**config.mk**
```make
export PLATFORM = ihp-sg13g2
export DESIGN_NAME = als_spi_reader
export DESIGN_NICKNAME = d
export VERILOG_FILES = /design/src/rtl/als_spi_reader.sv
export SDC_FILE = /design/constraint.sdc
export NUM_CORES = 1
export LEC_CHECK = 0
export CAP_MARGIN = 20
export CORE_UTILIZATION = 59
export DETAILED_ROUTE_END_ITERATION = 6
export DONT_BUFFER_PORTS = 1
export PLACE_DENSITY = 0.79
export SETUP_SLACK_MARGIN = 0.02
export SKIP_CTS_REPAIR_TIMING = 1
export SYNTH_ARGS = -nofsm -noshare
export SYNTH_HDL_FRONTEND = slang
export SYNTH_SLANG_ARGS = --single-unit
```
**constraint.sdc**
```tcl
create_clock -name i_clock -period 1.3 [get_ports i_clock]
set_input_delay 0.13 -clock i_clock [delete_from_list [all_inputs] [get_ports i_clock]]
set_output_delay 0.13 -clock i_clock [all_outputs]
set_load 0.05 [all_outputs]
```
**src/rtl/als_spi_reader.sv**
```systemverilog
// SPI read engine for the PmodALS (ADC081S021): frames one 16-clock conversion
// timed by the clock_divider output and strobes the 8-bit light sample.
`timescale 1ns/1ps
module als_spi_reader #(
   parameter int SYNC_STAGES = 2
) (
   input  logic       i_clock,
   input  logic       i_aresetn,
   input  logic       i_div_clock,
   input  logic       i_start,
   input  logic       i_miso,
   output logic       o_cs_n,
   output logic       o_sclk,
   output logic [7:0] o_data,
   output logic       o_valid,
   output logic       o_busy,
   output logic [1:0] o_dbg_state
);

   typedef enum logic [1:0] {
      ST_IDLE  = 2'd0,
      ST_ALIGN = 2'd1,
      ST_SHIFT = 2'd2
   } state_t;

   state_t                 state_q, state_d;
   logic                   div_q;
   logic [SYNC_STAGES-1:0] miso_sync_q;
   logic [15:0]            shift_q, shift_d, shift_next;
   logic [3:0]             bit_cnt_q, bit_cnt_d;
   logic                   cs_n_q, cs_n_d;
   logic                   sclk_q, sclk_d;
   logic [7:0]             data_q, data_d;
   logic                   valid_q, valid_d;
   logic                   busy_q, busy_d;
   logic                   rise, fall, miso_s;

   // i_div_clock is already a flop in this domain, so a single delay gives both edges.
   assign rise   = i_div_clock & ~div_q;
   assign fall   = ~i_div_clock & div_q;
   assign miso_s = miso_sync_q[SYNC_STAGES-1];

   always_comb begin
      state_d    = state_q;
      shift_d    = shift_q;
      bit_cnt_d  = bit_cnt_q;
      cs_n_d     = cs_n_q;
      sclk_d     = sclk_q;
      data_d     = data_q;
      valid_d    = 1'b0;
      busy_d     = busy_q;
      shift_next = {shift_q[14:0], miso_s};
      case (state_q)
         ST_IDLE: begin
            cs_n_d = 1'b1;
            sclk_d = 1'b1;
            busy_d = 1'b0;
            if (i_start) begin
               state_d = ST_ALIGN;
               busy_d  = 1'b1;
            end
         end
         ST_ALIGN: begin
            if (rise) begin
               cs_n_d    = 1'b0;
               bit_cnt_d = 4'd0;
               state_d   = ST_SHIFT;
            end
         end
         ST_SHIFT: begin
            if (fall) begin
               sclk_d = 1'b0;
            end else if (rise) begin
               sclk_d    = 1'b1;
               shift_d   = shift_next;
               bit_cnt_d = bit_cnt_q + 4'd1;
               // 16th rise: D7..D0 were sampled on rises 4..11.
               if (bit_cnt_q == 4'd15) begin
                  cs_n_d  = 1'b1;
                  data_d  = shift_next[12:5];
                  valid_d = 1'b1;
                  busy_d  = 1'b0;
                  state_d = ST_IDLE;
               end
            end
         end
         default: state_d = ST_IDLE;
      endcase
   end

   always_ff @(posedge i_clock or negedge i_aresetn) begin
      if (!i_aresetn) begin
         state_q     <= ST_IDLE;
         div_q       <= 1'b0;
         miso_sync_q <= '0;
         shift_q     <= 16'h0000;
         bit_cnt_q   <= 4'd0;
         cs_n_q      <= 1'b1;
         sclk_q      <= 1'b1;
         data_q      <= 8'h00;
         valid_q     <= 1'b0;
         busy_q      <= 1'b0;
      end else begin
         state_q     <= state_d;
         div_q       <= i_div_clock;
         miso_sync_q <= {miso_sync_q[SYNC_STAGES-2:0], i_miso};
         shift_q     <= shift_d;
         bit_cnt_q   <= bit_cnt_d;
         cs_n_q      <= cs_n_d;
         sclk_q      <= sclk_d;
         data_q      <= data_d;
         valid_q     <= valid_d;
         busy_q      <= busy_d;
      end
   end

   assign o_cs_n      = cs_n_q;
   assign o_sclk      = sclk_q;
   assign o_data      = data_q;
   assign o_valid     = valid_q;
   assign o_busy      = busy_q;
   assign o_dbg_state = state_q;

endmodule

```
==> impl_results.md, run 1 <==
- Status: complete, but fails checks
- Failing checks: fanout limit
- Seq/Total Area, Yosys: 65.1%
- Post-DP HPWL: 2260 um
- Layout Cells excl Fill: about 130
- First-pass GRT wire length: between 5000 and 6000 um
- Initial Utilization: 63.8%
- FMAX: between 800 and 900 MHz
- Layout area overhead: 8.26%
- Initial antenna violation count: 0
- First-pass iteration count of the detailed router: 4
- LEAKAGE: between 90 and 100 nW
- Syn Area/Cell: approximately 24 sq um
- CTS tree: done
- Remaining antenna violation count: 0
- Vias in the first global route: between 800 and 900
- Core box area: 3890 sq um
- Post-route DRC: 0
- Worst slew pin tran: 282 ps
- Setup Crit Path Kind: register to register
- RSZ-0062 raised after global routing: false
- Clock power share: between 10% and 20%
- Internal power: 0.00187 W
- Syn Inst Count: 104
- Grt ovf: 0
- Port Buffers: 0
- Final slew viol count: 0
- Synth area leader: dfrbpq_1
- DIE AREA: 9970 sq um
- Pwr dens: 925 nW/um^2
- DR vias/cell: 6.31
- I/O pin cnt: 19
- Synthesized area: 2480 sq um
- Vert. Die Dim: 99.9 um
- Final instance area: around 2700 sq um
- Chip Width: 99.9 um
- Area share of the largest cell type after synthesis: 65.1%
- Worst path top cell family by delay: simple AND/OR/NAND/NOR gates
- Post-Syn Nets: 109
- H-tree Lvls: 3
- CP bufs+invs: 1
- Max rail drop VDD: 6.98 mV
- P_sw: 0.000614 W
- Clk Latency, worst-skew pair: 240 ps
- Synth warn: 1
- Hold Vio Cnt, Final: 0
- Synthesized flop and latch total: 33
- GRT Overall Usage: 5.25%
- Crit-path max cell delay: roughly 260 ps
- DR iter-0 viols: 45
- Distinct cell type count after synthesis: 24
- Num rows: 16
- Share of layout cells above drive strength 1: 13.4%
- N_diodes: 0
- Crit-path max FO: 7
- CTS Buf Count: 9
- Arrival time worst endpoint: ~1200 ps
- Final min period: 1120 ps
- # fillers: 158
- Setup crit end kind: register
- DR vias: 801
- Sw frac: 24.7%
- Min-Delay Path Class: input port to asynchronous set/reset pin
- Final Skew: around 11 ps
- CP Cell Sequence: nand4_1 -> nor4_2 -> buf_4 -> mux2_1
- Tapcell Cnt: 0
- Final Wtd Congestion: a little under 0.5
- Combinational power share: 15.7%
- Max-fanout violation count: 1
- Worst path slowest cell: dfrbpq_1
- Placement Cell Area: 2470 sq um
- Slew headroom: 88.8%
- Final wirelength: between 3000 and 4000 um
- Req. time, crit path: 1420 ps
- Reg power frac: 68.7%
- Tcrit/Tclk final: 86.2%
- Final setup violation count: 0
- Final nets: 127
- CTS root buf: buf_2
- Type of origin of the critical path: register
- Max Cap Viol: 0
- Clock-pin transition on the worst setup and hold timing paths: 60 ps
- Synth top area cells: dfrbpq_1, mux2_1, o21ai_1, a21oi_1, buf_8
- Setup TNS: 0 ps
- Dpl cells: about 110
- Clock Path Buffers: 2
- Largest net degree at the start of global routing: 34
- Clock Sinks: 33
- Routed WL per cell: 26.0 um
[worst paths after layout]
| path | cells after the start | to | from | slack, ps |
|---|---|---|---|---|
| max | 4 | o_data[3] | bit_cnt_q[0] | 180 |
| min | 1 | o_busy | i_aresetn | 90 |
| min reg2reg | 0 | miso_sync_q[1] | miso_sync_q[0] | 200 |
| min in group i_clock | 3 | o_sclk | i_div_clock | 110 |
| max reg2reg | 4 | o_data[3] | bit_cnt_q[0] | 180 |
| max in group asynchronous | 1 | o_valid | i_aresetn | 1170 |
[cell type report]
| cell class | instances | area (sq um) | share of cell area, % |
|---|---|---|---|
| Sequential cell | 33 | 1620 | 60.2 |
| Multi-Input combinational cell | 61 | 762 | 28.4 |
| Timing Repair Buffer | 11 | 154 | 5.74 |
| Clock buffer | 9 | 81.6 | 3.04 |
| Clock inverter | 7 | 38.1 | 1.42 |
| Inverter | 6 | 34.5 | 1.28 |
[power by group through the flow]
stage | Clock (W) | Combinational (W) | Sequential [W]
after global placement | 0 | 0.000357 | 0.00172
after detailed placement | 0 | 0.000369 | 0.00173
after global routing | 0.000438 | 0.000429 | 0.00172
after floorplan | 0 | 0.000255 | 0.00175
after CTS | 0.000396 | 0.000370 | 0.00171
final | 0.000387 | 0.000391 | 0.00171
[worst reg2reg max path: stages, from the launching register on]
cell and delay, ps:
dfrbpq_1 260, nand4_1 190, nor4_2 200, buf_4 190, mux2_1 160
[placed cells by master (no fill, tap or decap), drive strengths merged]
master | netlist | routed
nand2 | 4 | 4
nand4 | 1 | 1
a21oi | 7 | 7
nand2b | 2 | 2
or2 | 2 | 2
nor2 | 4 | 4
nor3 | 3 | 3
nor4 | 2 | 2
and3 | 1 | 1
nand3b | 1 | 1
a22oi | 2 | 2
dlygate4sd3 | 0 | 3
mux2 | 20 | 20
o21ai | 11 | 11
inv | 6 | 13
nor2b | 1 | 1
buf | 4 | 17
dfrbpq | 33 | 33
[kinds of logic (layout without fill, tap and decap cells)]
group / count (synthesis) / count (layout) / share of synthesized area [%]
flip-flops: 33 / 33 / 65.1
AO/OA/AOI/OAI: 20 / 20 / 7.45
AND/OR/NAND/NOR: 21 / 21 / 8.63
buffers and inverters: 10 / 33 / 4.17
multiplexers: 20 / 20 / 14.6
[metrics by stage]
step                total power [W]  worst slack (ps)  utilization (%)  hold WS [ps]
floorplan                   0.00200               202                -           162
global placement            0.00208               253             63.6           162
detailed placement          0.00210               219             63.6           162
CTS                         0.00247               183             66.7         -82.7
global route                0.00259              83.4             69.1          59.3
finish                      0.00248               179             69.1          92.8
[cell usage after synthesis, drive strengths merged]
cell type,n
or2,2
nor2b,1
a22oi,2
inv,6
nand4,1
nand2b,2
buf,4
nor2,4
nand3b,1
nor4,2
nor3,3
dfrbpq,33
mux2,20
nand2,4
o21ai,11
a21oi,7
and3,1
[layer usage]
metal	wire, um	vias to the layer above	track usage [%]	part of all wire, %
Metal1	-	429	-	-
Metal2	1790	356	13.2	54
Metal3	1470	16	8.36	44
Metal4	46	0	0	1.4
Metal5	0	-	0	0
[flip-flops by register name, indices dropped and copies added, names as in the netlist]
signal and count:
div_q 1, miso_sync_q 2, o_sclk 1, shift_q 12, o_dbg_state 2, o_data 8
bit_cnt_q 4, o_valid 1, o_cs_n 1, o_busy 1
No activity file was read; power rests on OpenSTA's default activity.
==> run 2, diff against run 1 <==
--- a/config.mk
+++ b/config.mk
@@ -5,11 +5,13 @@
 export SDC_FILE = /design/constraint.sdc
 export NUM_CORES = 1
 export LEC_CHECK = 0
+export ABC_AREA = 1
 export CAP_MARGIN = 20
-export CORE_UTILIZATION = 59
+export CORE_MARGIN = 35
+export CORE_UTILIZATION = 57
 export DETAILED_ROUTE_END_ITERATION = 6
 export DONT_BUFFER_PORTS = 1
-export PLACE_DENSITY = 0.79
+export PLACE_DENSITY = 0.77
 export SETUP_SLACK_MARGIN = 0.02
 export SKIP_CTS_REPAIR_TIMING = 1
 export SYNTH_ARGS = -nofsm -noshare
==> run 2 against run 1 <==
Effect of this change:
- the flow still finishes with violations (fanout limit)
- clock skew shrank 5.5 ps
- setup slack gained 80 ps
- final cell count grew 20%
- clock power shrank 3%
- combinational power is essentially flat
- register-to-register slack gained 80 ps
- via count grew 8.1%
- synthesized area shrank 2.9%
- global-route usage shrank 2.5 points
- critical endpoint is now o_data[1]
- highest routed layer unchanged
==> impl_results.md, run 2 <==
- Status: complete, but fails checks
- Failing checks: fanout limit
- Clock Path Buffers: 2 (unchanged)
- Final Skew: 5.22 ps (-5.49 ps)
- Pwr dens: 1120 nW/um^2 (+21%)
- Final wirelength: 3560 um (+7.5%)
- Post-route DRC: 0 (unchanged)
- Internal power: 0.00214 W (+15%)
- Mux contribution to synthesized area: 3.01% (-12 points)
- CP Cell Sequence: inv_1 -> nand2_2 -> nor2_2 -> nand2_2 -> buf_1 -> o21ai_1
- Hold Vio Cnt, Final: 0 (unchanged)
- Main combinational cell family by area after synthesis: simple AND/OR/NAND/NOR gates
- Layout area overhead: 8.50%
- Max rail drop VDD: 4.76 mV (-32%)
- Metal4 wire len: 39 um (-15%)
- Arrival time worst endpoint: 1140 ps (-100 ps)
- Post-synthesis simple-gate area fraction: 13.5% (+4.9 points)
- Num rows: 16 (unchanged)
- Synthesized flop and latch total: 33 (unchanged)
- Most used cell, CP: nand2_2
- Max-fanout violation count: 2 (+1)
- Syn Inst Count: 128 (+23%)
- Final Wtd Congestion: 0.490 (-0.37%)
- Final nets: 152 (+20%)
- Crit-path max cell delay: 210 ps (-50 ps)
- XOR/XNOR Fraction of Synth Area: 0% (unchanged)
- Vias in the first global route: 885 (+9.0%)
- Remaining antenna violation count: 0 (unchanged)
- Type of origin of the critical path: register
- Share of layout cells above drive strength 1: 9.21% (-4.2 points)
- Worst path top cell family by delay: simple AND/OR/NAND/NOR gates
- Top cells by count, synth: dfrbpq_1, nand2_1, o21ai_1
- DR iter-0 viols: 38 (-16%)
- Most common cell in the netlist: dfrbpq_1
- Setup crit end kind: register
- Most frequent cells in the layout: dfrbpq_1, nand2_1, inv_1, o21ai_1, buf_2
- CTS tree: done
- Largest reg by FF count: shift_q
- Worst slew pin tran: 559 ps (+277 ps)
- Final instance area: 2620 sq um (-2.6%)
- FMAX: 961 MHz (+7.7%)
- Area share of the largest cell type after synthesis: 67.0% (+1.9 points)
- RSZ-0062 raised after global routing: false
- Synthesized area: 2410 sq um (-2.9%)
- Clock Sinks: 33 (unchanged)
- DR vias/cell: 5.70 (-9.7%)
- Final min period: 1040 ps (-79.7 ps)
- Syn Area/Cell: 18.8 sq um (-21%)
- Main synth FF type: dfrbpq_1
- WHS: 19.5 ps (-73.3 ps)
- DR vias: 866 (+8.1%)
- Final setup violation count: 0 (unchanged)
- Slew headroom: 77.7% (-11 points)
- Post-synthesis compound-gate area fraction: 11.0% (+3.5 points)
- Largest net degree at the start of global routing: 34 (unchanged)
- CP bufs+invs: 2 (+1)
- Final slew viol count: 0 (unchanged)
- First-pass iteration count of the detailed router: 4 (unchanged)
- Setup TNS: 0 ps (unchanged)
- Min-Delay Path Class: input port to register
- Initial Utilization: 61.5% (-2.3 points)
- Synth area leader: dfrbpq_1
- Grt ovf: 0 (unchanged)
- Reg power frac: 73.8% (+5.1 points)
- Port Buffers: 0 (unchanged)
- Chip Width: 135 um (+35%)
- Clock-pin transition on the worst setup and hold timing paths: 60 ps (about the same)
- Clk Latency, worst-skew pair: 230 ps (about the same)
- Synth top area cells: dfrbpq_1, nand2_1, o21ai_1, inv_1, a21oi_1
- First-pass GRT wire length: 5390 um (+0.39%)
- I/O pin cnt: 19 (unchanged)
- Worst path slowest cell: dfrbpq_1
- Sw frac: 26.7% (+2.0 points)
- Distinct cell type count after synthesis: 16 (-33%)
- Routed length on Metal3: 1540 um (+5.0%)
- Post-DP HPWL: 2650 um (+18%)
- Max reg flops: 12 (unchanged)
- Placement Cell Area: 2430 sq um (-1.7%)
- H-tree Lvls: 3 (unchanged)
- CTS root buf: buf_2
- Combinational power share: 13.4% (-2.3 points)
- LEAKAGE: 93.5 nW (+0.77%)
- Tapcell Cnt: 0 (unchanged)
- Clock power share: 12.9% (-2.7 points)
- Initial antenna violation count: 0 (unchanged)
- Routed WL per cell: 23.4 um (-10%)
- Crit-path max FO: 8 (+1)
- Commonest non-fill, non-tap cell in the layout: dfrbpq_1
- Tcrit/Tclk final: 80.1% (-6.1 points)
- Synth warn: 1 (unchanged)
- CTS Buf Count: 9 (unchanged)
- Core box area: 3920 sq um (+0.75%)
- Max Cap Viol: 0 (unchanged)
- DIE AREA: 18200 sq um (+83%)
- N_diodes: 0 (unchanged)
- GRT Overall Usage: 2.75% (-2.5 points)
- Setup Crit Path Kind: register to register
- Metal2 WL: 1970 um (+10%)
- Tot Pwr: 0.00293 W (+18%)
- Post-Syn Nets: 133 (+22%)
- Req. time, crit path: 1400 ps (-20 ps)
- Vert. Die Dim: 135 um (+35%)
- Seq/Total Area, Yosys: 67.0% (+1.9 points)
- P_sw: 0.000783 W (+28%)
-- run 2: cell types whose count changed after synthesis, sizes merged, moves of 3 or more --
cell / before / now
nor3: 3 / 0
o21ai: 11 / 20
nand2: 4 / 28
mux2: 20 / 4
nand3: 0 / 5
inv: 6 / 18
-- run 2: final timing paths --
kind	from	endpoint	slack, ps	depth (start not counted)
min in group asynchronous	i_aresetn	o_dbg_state[0]	610	1
worst min register to register	miso_sync_q[0]	miso_sync_q[1]	200	0
worst min-delay path	i_start	o_busy	20	2
worst max register to register	o_dbg_state[0]	o_data[1]	260	6
max in group asynchronous	i_aresetn	o_data[7]	390	1
worst max-delay path	o_dbg_state[0]	o_data[1]	260	6
-- run 2: power by group through the flow --
| stage | Sequential (W) | Combinational [W] | Clock (W) |
|---|---|---|---|
| 2_1_floorplan | 0.00214 | 0.000298 | 0 |
| 6_report | 0.00216 | 0.000391 | 0.000376 |
| 3_5_place_dp | 0.00220 | 0.000372 | 0 |
| 4_1_cts | 0.00218 | 0.000378 | 0.000384 |
| 5_1_grt | 0.00219 | 0.000446 | 0.000429 |
| 3_3_place_gp | 0.00219 | 0.000359 | 0 |
-- run 2: cell families after synthesis --
kind of cell	Yosys count
AND/OR/NAND/NOR	41
flip-flops	33
AO/OA/AOI/OAI	29
buffers and inverters	21
multiplexers	4
-- run 2: routing by layer --
metal / global-route usage (%) / up-vias / share of wire (%)
Metal5: 0 / - / 0
Metal1: - / 482 / -
Metal2: 6.88 / 376 / 55
Metal3: 4.37 / 8 / 43
Metal4: 0 / 0 / 1.1
-- run 2: final cells by class --
type	count	area [sq um]
Sequential cell	33	1620
Clock buffer	9	81.6
Fill cell	196	1300
Clock inverter	7	38.1
Multi-Input combinational cell	74	664
Timing Repair Buffer	11	116
Inverter	18	99.8
-- run 2: per-stage QoR --
stage               util [%]  setup slack, ps  cells
floorplan                  -              275    128
global placement        62.0              376    132
detailed placement      62.0              300    132
CTS                     65.1              272    148
global route            66.8              159    152
finish                  66.8              259    152
